==> config.mk <==
export PLATFORM = asap7
export DESIGN_NAME = rca_serial_seq
export DESIGN_NICKNAME = d
export VERILOG_FILES = /design/src/rtl/rca_pkg.sv /design/src/rtl/rca_serial_seq_fa_check.sv /design/src/rtl/rca_serial_seq.sv
export SDC_FILE = /design/constraint.sdc
export NUM_CORES = 1
export LEC_CHECK = 0
export BUFFER_PORTS_ARGS = -buffer_cell BUFx2_ASAP7_75t_R
export CAP_MARGIN = 20
export CORE_MARGIN = 1
export CORE_UTILIZATION = 55
export CORNER = TC
export CTS_CLUSTER_DIAMETER = 10
export DETAILED_ROUTE_END_ITERATION = 8
export PLACE_DENSITY = 0.9
export SLEW_MARGIN = 10
export SYNTH_ARGS = -nofsm -noshare
export SYNTH_HDL_FRONTEND = slang
export SYNTH_SLANG_ARGS = --single-unit
==> constraint.sdc <==
# times in ps, capacitances in fF
create_clock -name clk -period 610 [get_ports clk]
set_input_delay 122 -clock clk [delete_from_list [all_inputs] [get_ports clk]]
set_output_delay 122 -clock clk [all_outputs]
set_load 5 [all_outputs]
==> src/rtl/rca_pkg.sv <==
// Shared definitions for the bit-serial ripple-carry sequencer: FSM states and LUT field positions.
package rca_pkg;

  typedef enum logic [1:0] {
    S_IDLE,
    S_RUN,
    S_RETRY,
    S_DONE
  } state_t;

  localparam int unsigned LUT_SUM   = 3;
  localparam int unsigned LUT_CARRY = 2;

endpackage

==> src/rtl/rca_serial_seq_fa_check.sv <==
// Local full-adder reference used to cross-check the sum/carry pair returned by the LUT.
module fa_check (
  input  logic a,
  input  logic b,
  input  logic c,
  input  logic lut_sum,
  input  logic lut_carry,
  output logic s_l,
  output logic c_l,
  output logic match
);

  always_comb begin
    s_l   = a ^ b ^ c;
    c_l   = (a & b) | (a & c) | (b & c);
    match = (lut_sum == s_l) && (lut_carry == c_l);
  end

endmodule

==> src/rtl/rca_serial_seq.sv <==
// Bit-serial ripple-carry adder: walks the operands LSB first through an external full-adder LUT,
// retrying a bit once on disagreement with local logic and falling back to the local result.
module rca_serial_seq
  import rca_pkg::*;
#(
  parameter int unsigned WIDTH = 8,
  parameter int unsigned IDX_W = 3
) (
  input  logic             clk,
  input  logic             rst,
  input  logic             start,
  input  logic [WIDTH-1:0] op_a,
  input  logic [WIDTH-1:0] op_b,
  input  logic             cin,
  output logic [2:0]       lut_addr,
  input  logic [3:0]       lut_data,
  output logic             busy,
  output logic             done,
  output logic [WIDTH-1:0] sum,
  output logic             cout,
  output logic             fault,
  output logic [IDX_W-1:0] fault_bit
);

  state_t           state_q, state_d;
  logic [WIDTH-1:0] a_q, b_q;
  logic             carry_q;
  logic [IDX_W-1:0] idx_q;

  logic s_l, c_l, match;
  logic advance, use_lut, flag_fault, last;
  logic bit_sum, bit_carry;

  assign last = (idx_q == IDX_W'(WIDTH - 1));

  fa_check u_fa_check (
    .a         (a_q[0]),
    .b         (b_q[0]),
    .c         (carry_q),
    .lut_sum   (lut_data[LUT_SUM]),
    .lut_carry (lut_data[LUT_CARRY]),
    .s_l       (s_l),
    .c_l       (c_l),
    .match     (match)
  );

  // Operands are shifted right as bits retire, so bit 0 is always the current bit.
  always_comb begin
    lut_addr = '0;
    if (state_q == S_RUN || state_q == S_RETRY) begin
      lut_addr = {a_q[0], b_q[0], carry_q};
    end
  end

  always_comb begin
    state_d    = state_q;
    advance    = 1'b0;
    use_lut    = 1'b1;
    flag_fault = 1'b0;
    unique case (state_q)
      S_IDLE: begin
        if (start) state_d = S_RUN;
      end
      S_RUN: begin
        if (match) advance = 1'b1;
        else       state_d = S_RETRY;
      end
      S_RETRY: begin
        advance = 1'b1;
        state_d = S_RUN;
        if (!match) begin
          use_lut    = 1'b0;
          flag_fault = 1'b1;
        end
      end
      S_DONE: begin
        state_d = S_IDLE;
      end
      default: state_d = S_IDLE;
    endcase
    if (advance && last) state_d = S_DONE;
    bit_sum   = use_lut ? lut_data[LUT_SUM]   : s_l;
    bit_carry = use_lut ? lut_data[LUT_CARRY] : c_l;
  end

  always_ff @(posedge clk) begin
    if (rst) begin
      state_q   <= S_IDLE;
      a_q       <= '0;
      b_q       <= '0;
      carry_q   <= 1'b0;
      idx_q     <= '0;
      sum       <= '0;
      cout      <= 1'b0;
      busy      <= 1'b0;
      done      <= 1'b0;
      fault     <= 1'b0;
      fault_bit <= '0;
    end else begin
      state_q <= state_d;
      busy    <= (state_d == S_RUN) || (state_d == S_RETRY);
      done    <= (state_d == S_DONE);
      if (state_q == S_IDLE && start) begin
        a_q       <= op_a;
        b_q       <= op_b;
        carry_q   <= cin;
        idx_q     <= '0;
        fault     <= 1'b0;
        fault_bit <= '0;
      end
      if (advance) begin
        sum[idx_q] <= bit_sum;
        carry_q    <= bit_carry;
        a_q        <= a_q >> 1;
        b_q        <= b_q >> 1;
        idx_q      <= idx_q + IDX_W'(1);
        if (last) cout <= bit_carry;
      end
      // Only the first doubly-failed bit of an operation is recorded.
      if (flag_fault) begin
        fault <= 1'b1;
        if (!fault) fault_bit <= idx_q;
      end
    end
  end

endmodule

==> results.txt, run 1 <==
Post-CTS Setup Inserts - 0
R2R Setup Slk - 160 ps
Pwr/cell area - 6040 nW/um^2
Root buf cell - BUFx2
Synth top area cells - DFFHQNx1, AOI211x1, OA211x2
Max Cap Viol - 0
Clock Path Buffers - 2
Synthesis-to-layout area growth - 8.55%
Die area - 95.6 sq um
GRT Total Usage - 0.0783
Cts bufs inserted - 5
Crit path capture - a_q[3]
Crit Path Category - reg2reg
First-pass GRT wire length - 994 um
Highest routed layer - M5
CP max stage cell - FAx1
Slew headroom - 0.210
# rows - 28
RSZ-0062 raised after global routing - false
Synth Register Bits - 37
Placeable Area - 58.4 sq um
Routed wl M3 - 280 um
Global route overflow - 0
Syn nets - 287
Outcome - complete, no violations
Avg Cell Area, Syn - 0.127 sq um
Worst-Skew Late Latency - 54 ps
Max Slew Vio Count - 0
CP bufs+invs - 1
M2 WL - 227 um
M4 WL - 60 um
GPL Wtd Cong - 0.494
Clock transition at path regs - 38 ps
Final Critical Period - 450 ps
FFs w/ async S/R, synth - 0
CP cell instances - INVx1 -> FAx1 -> XNOR2x1 -> OR4x1 -> NAND2x2 -> AOI211x1
Peak VDD IR - 1.58 mV
Fin Setup TNS - 0 ps
RR Endpoint - a_q[3]
Final setup margin - 160 ps
Share of post-route cells with drive strength above 1 - 0.346
Clock sink count - 37
Nets - 310
CTS HTree Levels - 2
Detailed Place HPWL - 406 um
Routed length per instance - 1.72 um
IO Count - 42
Total leakage power - 31.2 nW
Via count - 2401
CP required - 656 ps
Ant diodes - 0
Yosys top cell by area - DFFHQNx1
Startpoint Class - flop
YS warnings - 1
DR vias/cell - 7.02
Post-Route WL - 587 um
Die width - 9.78 um
Critical Path AT - 496 ps
Vias in the first global route - 2211
Post_cts resized - 0
Post-CTS Hold Fix Bufs - 0
Final setup viols - 0
Drt pass-1 iters - 4
Reg2reg start - b_q[0]
Commonest cells after routing, fill and taps aside - BUFx2, DFFHQNx1, INVx1, NAND2x1, OA211x2
Critical path fanouts, max - 20
Pre-CTS setup slack - 178 ps
Crit path depth - 6
I/O Buffers - 39
Synth cell types - 31
Yosys top cell area share - 0.324
Reg2Reg Depth - 6
Gate count after technology mapping - 262
Worst Hold Class - reg2reg
Pin count of the biggest net entering global routing - 33
Netlist Area Pre-Place - 33.3 sq um
Die Y - 9.78 um
Final period utilization - 0.738
Starting density of the core - 0.570
Post-synth top flop - DFFHQNx1
Fmax - 2220 MHz
Most common cell after layout, fill and taps aside - BUFx2
Fin. Hold Viols - 0
TritonCTS clock tree - done
Worst Setup SP - b_q[0]
DRC viols - 0
Worst Clk Skew - 5.85 ps
Crit path capture type - flop
CP max stage delay - 96 ps
Initial drt markers - 74
Delay-heaviest family, CP - simple AND/OR/NAND/NOR gates
Sequential share of the synthesized area - 0.324
Worst slew pin tran - 253 ps
Antenna viol nets, final - 0
==> where the power goes <==
| part | switching (mW) | total [mW] | internal (mW) |
|---|---|---|---|
| registers | 0.0105 | 0.0978 | 0.0873 |
| clock network | 0.0246 | 0.0382 | 0.0136 |
| logic | 0.0465 | 0.0819 | 0.0354 |
==> cell usage after synthesis, types with 4 or more instances <==
cell	instances
NAND2x1	21
OR4x1	5
OAI21x1	10
AND2x2	5
AND3x1	5
OR2x2	13
OR5x1	15
AOI211x1	14
DFFHQNx1	37
INVx1	25
BUFx2	13
AO21x1	10
BUFx3	4
OA211x2	17
AND4x1	16
OR3x1	9
NOR2x1	15
OA21x2	9
BUFx6f	4
==> registers in the layout, summed over array words and instances (netlist names) <==
signal,flops
cout,1
fault,1
fault_bit,3
sum,8
carry_q,1
busy,1
b_q,8
idx_q,3
state_q,2
a_q,8
done,1
==> metal layers <==
layer	up-vias	GRT usage
M4	26	0.0293
M3	137	0.147
M1	972	-
M7	-	0
M6	0	0
M5	0	0.0240
M2	1266	0.183
==> per-stage QoR <==
step                      cells  hold WS (ps)  total power [mW]   util  area (sq um)
final                       342          53.3             0.218  0.618          36.1
after global routing        342          56.6             0.224  0.618          36.1
after detailed placement    334          58.0             0.182  0.608          35.5
after global placement      334          57.0             0.181  0.608          35.5
after floorplan             262          56.0             0.179      -          33.3
after CTS                   342          54.9             0.218  0.618          36.1
==> worst min path at each step <==
stage,startpoint,to,cells after the start
3_5_place_dp,a_q[3],a_q[2],1
2_1_floorplan,a_q[1],a_q[0],1
6_report,a_q[1],a_q[0],1
3_3_place_gp,a_q[4],a_q[3],1
4_1_cts,a_q[1],a_q[0],1
5_1_grt,a_q[1],a_q[0],1
==> area by class of cell <==
cell class,instances,area [sq um]
tap,56,1.63
clock buffer,7,0.554
timing repair buffer,39,2.84
sequential,37,10.8
fill,309,22.3
inverter,27,1.27
clock inverter,1,0.0729
multi-input combinational,175,18.9
==> kinds of logic after synthesis <==
family,after synthesis,share of synthesized area
AND/OR/NAND/NOR,107,0.310
AO/OA/AOI/OAI,62,0.229
buffers and inverters,50,0.106
flip-flops,37,0.324
XOR/XNOR,5,0.0250
adder cells (fa/ha/maj),1,0.00614
Power figures use the tool's default switching activity.
==> run 2, diff against run 1 <==
==> constraint.sdc (replaced) <==
# times in ps, capacitances in fF
create_clock -name clk -period 454 [get_ports clk]
set_input_delay 90.8 -clock clk [delete_from_list [all_inputs] [get_ports clk]]
set_output_delay 90.8 -clock clk [all_outputs]
set_load 5 [all_outputs]
==> results.txt, run 2 (synthesized netlist as in run 1, its figures left out) <==
Final Core Density - 0.634 (+0.0152)
Final setup viols - 0 (unchanged)
Seq pwr share - 0.411 (-0.038)
Fmax - 2490 MHz (+12%)
Ant diodes - 0 (unchanged)
Total leakage power - 32.7 nW (+4.7%)
Critical Path AT - 450 ps (-47 ps)
IO Count - 42 (unchanged)
Max Slew Vio Count - 0 (unchanged)
First-pass GRT wire length - 997 um (+0.30%)
Crit Path Category - reg2reg
Fin. Hold Viols - 0 (unchanged)
Detailed Place HPWL - 431 um (+6.1%)
Pin count of the biggest net entering global routing - 32 (-3.0%)
GPL Wtd Cong - 0.502 (+1.6%)
Most common cell after layout, fill and taps aside - BUFx2
Die Y - 9.78 um (unchanged)
Top Registers - a_q: 8 flops, b_q: 8 flops, sum: 8 flops
Routed length per instance - 1.74 um (+1.5%)
Clock Path Buffers - 2 (unchanged)
# rows - 28 (unchanged)
Cts bufs inserted - 5 (unchanged)
P_sw - 0.112 mW (+38%)
Fill count - 312 (+0.97%)
Worst Clk Skew - 6.30 ps (+0.455 ps)
Final period utilization - 0.885 (+0.147)
M4 WL - 67 um (+12%)
Comb power frac - 0.358 (-0.018)
Fin Setup TNS - 0 ps (unchanged)
Slew headroom - 0.477 (+0.267)
CP max stage cell - FAx1
Critical path fanouts, max - 14 (-30%)
Clock transition at path regs - 39 ps (+2 ps)
Final Critical Period - 402 ps (-48.2 ps)
Total power - 0.316 mW (+45%)
Worst-Skew Late Latency - 55 ps (about the same)
Max Cap Viol - 0 (unchanged)
Share of post-route cells with drive strength above 1 - 0.360 (+0.0134)
Placeable Area - 58.4 sq um (unchanged)
Peak VDD IR - 2.95 mV (+86%)
Global route overflow - 0 (unchanged)
CP max stage delay - 97 ps (about the same)
GRT Total Usage - 0.0785 (+0.000210)
CTS HTree Levels - 2 (unchanged)
Finished Layout Cells - 348 (+1.8%)
Outcome - complete, no violations
CP cell instances - INVx1 -> FAx1 -> XNOR2x1 -> OR4x1 -> NAND2x2 -> AOI211x1
Switching Fraction - 0.355 (-0.0198)
Starting density of the core - 0.570 (unchanged)
TritonCTS clock tree - done
DRC viols - 0 (unchanged)
Routed wl M3 - 299 um (+6.8%)
Root buf cell - BUFx2
Post-CTS Setup Inserts - 0 (unchanged)
Die width - 9.78 um (unchanged)
Pwr/cell area - 8550 nW/um^2 (+42%)
Clock sink count - 37 (unchanged)
Drt pass-1 iters - 2 (-2)
Antenna viol nets, final - 0 (unchanged)
Worst Hold Class - reg2reg
Commonest cells after routing, fill and taps aside - BUFx2, DFFHQNx1, INVx1, NAND2x1, OA211x2
I/O Buffers - 39 (unchanged)
Post-CTS Hold Fix Bufs - 0 (unchanged)
Post_cts resized - 0 (unchanged)
Vias in the first global route - 2287 (+3.4%)
Clk pwr share - 0.231 (+0.056)
RSZ-0062 raised after global routing - false
Die area - 95.6 sq um (unchanged)
Nets - 316 (+1.9%)
Highest routed layer - M5
Via count - 2493 (+3.8%)
Final Hold Slack - 53.0 ps (-0.337 ps)
Initial drt markers - 78 (+5.4%)
DR vias/cell - 7.16 (+2.0%)
Worst slew pin tran - 167 ps (-85.4 ps)
Post-Route WL - 606 um (+3.2%)
P_int - 0.204 mW (+50%)
Placed insts - 340 (+1.8%)
Synthesis-to-layout area growth - 11.2%
CP required - 502 ps (-155 ps)
M2 WL - 218 um (-4.0%)
Startpoint Class - flop
Crit path capture type - flop
[run 2: worst max-delay path: cells and delay by family, from the launching register on]
family	cells	cell delay [ps]
xor gates and xnor gates	1	40
and+or+nand+nor	2	133
DFF	1	63
adders and majority gates	1	97
buffers and inverters	1	25
AOI/OAI and AO/OA	1	33
[run 2: worst paths after layout]
check,slack (ps),cells past startpoint,to,start
min,53,1,a_q[0],a_q[1]
max,52,6,a_q[2],b_q[0]
min reg2reg,53,1,a_q[0],a_q[1]
max reg2reg,52,6,a_q[2],b_q[0]
[run 2: area by class of cell]
type	count	area [sq um]	share of cell area
Multi-Input combinational cell	175	18.9	0.512
Sequential cell	37	10.8	0.292
Timing Repair Buffer	45	3.37	0.0911
Tap cell	56	1.63	0.0441
Inverter	27	1.27	0.0343
Clock buffer	7	0.919	0.0248
Clock inverter	1	0.0729	0.00197
[run 2: routing by layer]
metal  vias up  GRT usage
M4          26     0.0348
M5           0     0.0262
M6           0          0
M7           -          0
M2        1315      0.168
M1         985          -
M3         167      0.154
[run 2: power groups by stage]
stage	registers, mW	clock network, mW	logic, mW
after floorplan	0.129	0	0.112
after global placement	0.134	0	0.111
after detailed placement	0.134	0	0.113
after CTS	0.130	0.0728	0.113
after global routing	0.131	0.0756	0.119
final	0.130	0.0732	0.113
[run 2: stage by stage]
stage	area, sq um	setup WS [ps]
global placement	36.0	68.1
global route	37.0	39.4
CTS	37.0	53.1
finish	37.0	52.0
floorplan	33.3	108
detailed placement	36.0	63.1
==> run 3, diff against run 2 <==
--- a/config.mk
+++ b/config.mk
@@ -5,14 +5,17 @@
 export SDC_FILE = /design/constraint.sdc
 export NUM_CORES = 1
 export LEC_CHECK = 0
+export ABC_AREA = 1
 export BUFFER_PORTS_ARGS = -buffer_cell BUFx2_ASAP7_75t_R
 export CAP_MARGIN = 20
+export CELL_PAD_IN_SITES_DETAIL_PLACEMENT = 1
+export CELL_PAD_IN_SITES_GLOBAL_PLACEMENT = 2
 export CORE_MARGIN = 1
-export CORE_UTILIZATION = 55
+export CORE_UTILIZATION = 36
 export CORNER = TC
 export CTS_CLUSTER_DIAMETER = 10
 export DETAILED_ROUTE_END_ITERATION = 8
-export PLACE_DENSITY = 0.9
+export PLACE_DENSITY = 0.92
 export SLEW_MARGIN = 10
 export SYNTH_ARGS = -nofsm -noshare
 export SYNTH_HDL_FRONTEND = slang
==> results.txt, run 3 <==
Routed wl M3 - 248 um (-17%)
Crit path capture type - flop
Critical path fanouts, max - 20 (+6)
Crit Path Category - reg2reg
Worst Hold Class - in2reg
Routed length per instance - 1.52 um (-13%)
P_sw - 0.212 mW (+88%)
Most common cell after layout, fill and taps aside - BUFx2
Peak VDD IR - 2.99 mV (+1.6%)
GPL Wtd Cong - 0.526 (+4.8%)
IO Count - 42 (unchanged)
Post-CTS Hold Fix Bufs - 0 (unchanged)
# rows - 33 (+18%)
M4 WL - 30 um (-55%)
Switching Fraction - 0.445 (+0.0908)
Synthesis-to-layout area growth - 15.4%
Post-CTS Setup Inserts - 0 (unchanged)
CTS HTree Levels - 2 (unchanged)
Top Registers - a_q: 8 flops, b_q: 8 flops, sum: 8 flops
Commonest cells after routing, fill and taps aside - BUFx2, DFFHQNx1, AOI21x1, INVx1, NOR2x1
Final setup margin - 46.7 ps (-5.31 ps)
Synth top cells by count - DFFHQNx1, AOI21x1, INVx1
CP max stage cell - FAx1
Detailed Place HPWL - 397 um (-7.8%)
DR vias/cell - 5.70 (-20%)
Pre-CTS setup slack - 49.3 ps (-13.8 ps)
Finished Layout Cells - 336 (-3.4%)
Netlist Area Pre-Place - 29.6 sq um (-11%)
Post-synth top flop - DFFHQNx1
Drt pass-1 iters - 3 (+1)
YS warnings - 1 (unchanged)
Via count - 1916 (-23%)
CP bufs+invs - 1 (unchanged)
Syn nets - 259 (-9.8%)
Comb power frac - 0.534 (+0.176)
Placeable Area - 80.4 sq um (+38%)
Die area - 122 sq um (+28%)
Root buf cell - BUFx2
Global route overflow - 0 (unchanged)
Share of post-route cells with drive strength above 1 - 0.293 (-0.0670)
Post-Route WL - 511 um (-16%)
M2 WL - 213 um (-2.3%)
Synth Register Bits - 37 (unchanged)
Most common cell in the netlist - DFFHQNx1
Clock Path Buffers - 2 (unchanged)
Critical Path AT - 445 ps (-5 ps)
Synth top area cells - DFFHQNx1, AOI21x1, NOR2x1
Worst-Skew Late Latency - 52 ps (-3 ps)
Initial drt markers - 39 (-50%)
Pin count of the biggest net entering global routing - 31 (-3.1%)
GRT Total Usage - 0.0558 (-0.0227)
Critical Path Most Common Cell - AOI21x1
CP max stage delay - 87 ps (-10 ps)
Fmax - 2460 MHz (-1.3%)
Worst Clk Skew - 4.22 ps (-2.08 ps)
Starting density of the core - 0.368 (-0.202)
Delay-heaviest family, CP - simple AND/OR/NAND/NOR gates
Avg Cell Area, Syn - 0.126 sq um (-0.40%)
First-pass GRT wire length - 883 um (-11%)
CP cell instances - INVx1 -> FAx1 -> XOR2x2 -> AOI21x1 -> NOR2x2 -> NOR2x1 -> NAND2x1 -> AOI21x1
Slew headroom - 0.664 (+0.187)
Max Slew Vio Count - 0 (unchanged)
Worst slew pin tran - 107 ps (-59.8 ps)
Yosys top cell area share - 0.365 (+0.0403)
Die width - 11.1 um (+13%)
Cts bufs inserted - 5 (unchanged)
Highest routed layer - M5
Final Critical Period - 407 ps (+5.31 ps)
Ant diodes - 0 (unchanged)
Clock transition at path regs - 34 ps (-5 ps)
Nets - 295 (-6.6%)
Clock sink count - 37 (unchanged)
Final setup viols - 0 (unchanged)
DRC viols - 0 (unchanged)
RSZ-0062 raised after global routing - false
CP required - 491 ps (-10 ps)
Clk pwr share - 0.102 (-0.129)
Synth cell types - 25 (-19%)
Final period utilization - 0.897 (+0.0117)
Vias in the first global route - 1978 (-14%)
Fin. Hold Viols - 0 (unchanged)
Startpoint Class - flop
Die Y - 11.1 um (+13%)
FFs w/ async S/R, synth - 0 (unchanged)
Seq pwr share - 0.365 (-0.046)
TritonCTS clock tree - done
Yosys top cell by area - DFFHQNx1
Fin Setup TNS - 0 ps (unchanged)
Total leakage power - 27.9 nW (-15%)
P_int - 0.263 mW (+29%)
Pwr/cell area - 13900 nW/um^2 (+63%)
Sequential share of the synthesized area - 0.365 (+0.0403)
Post_cts resized - 0 (unchanged)
Antenna viol nets, final - 0 (unchanged)
I/O Buffers - 39 (unchanged)
Outcome - complete, no violations
Placed insts - 329 (-3.2%)
Gate count after technology mapping - 234 (-11%)
Max Cap Viol - 0 (unchanged)
-- run 3: cell count changes in the layout (fill, tap and decap cells not counted), moves of 6 or more --
cell | previous run | this run
AOI21x1 | 0 | 31
AND4x1 | 16 | 0
OA211x2 | 17 | 1
OR5x1 | 15 | 0
AOI211x1 | 14 | 0
OR2x2 | 13 | 0
AO21x1 | 10 | 20
NAND3x1 | 1 | 9
NOR2x1 | 15 | 23
OR3x1 | 9 | 3
-- run 3: worst register-to-register path: stages, from the launching register on --
cell,delay (ps)
DFFHQNx1,67
INVx1,22
FAx1,87
XOR2x2,46
AOI21x1,35
NOR2x2,54
NOR2x1,50
NAND2x1,19
AOI21x1,13
-- run 3: power by group through the flow --
stage                     Sequential, mW  Combinational (mW)  Clock [mW]
final                              0.173               0.253      0.0482
after detailed placement           0.179               0.256           0
after floorplan                    0.173               0.235           0
after CTS                          0.174               0.256      0.0497
after global routing               0.175               0.267      0.0530
after global placement             0.178               0.254           0
-- run 3: logic make-up after synthesis --
| group | count (synthesis) | synth area share |
|---|---|---|
| AND/OR/NAND/NOR | 66 | 0.229 |
| adder cells (fa/ha/maj) | 1 | 0.00690 |
| buffers and inverters | 47 | 0.0877 |
| AO/OA/AOI/OAI | 77 | 0.279 |
| XOR/XNOR | 6 | 0.0325 |
| flip-flops | 37 | 0.365 |
-- run 3: final timing paths --
check | endpoint | slack, ps | start | cells past startpoint
worst max-delay path | idx_q[2] | 47 | b_q[0] | 8
worst min-delay path | carry_q | 55 | cin | 3
worst max register to register | idx_q[2] | 47 | b_q[0] | 8
worst min register to register | a_q[4] | 61 | a_q[5] | 2
-- run 3: area by class of cell --
cell class	instances	area (sq um)
Inverter	33	1.49
Fill cell	524	46.2
Clock buffer	7	0.554
Multi-Input combinational cell	150	16.2
Sequential cell	37	10.8
Tap cell	66	1.92
Timing Repair Buffer	43	3.19
-- run 3: metal layers --
| metal | up-vias | GRT usage |
|---|---|---|
| M7 | - | 0 |
| M6 | 0 | 0 |
| M5 | 0 | 0.0171 |
| M4 | 24 | 0.0220 |
| M3 | 53 | 0.113 |
| M2 | 1015 | 0.120 |
| M1 | 824 | - |
-- run 3: stage by stage --
step / util / hold WS (ps) / area [sq um] / power (mW)
floorplan: - / 63.7 / 29.6 / 0.409
global placement: 0.418 / 63.1 / 33.6 / 0.432
detailed placement: 0.418 / 63.8 / 33.6 / 0.434
CTS: 0.425 / 54.1 / 34.1 / 0.480
global route: 0.425 / 51.7 / 34.1 / 0.495
finish: 0.425 / 55.1 / 34.1 / 0.475
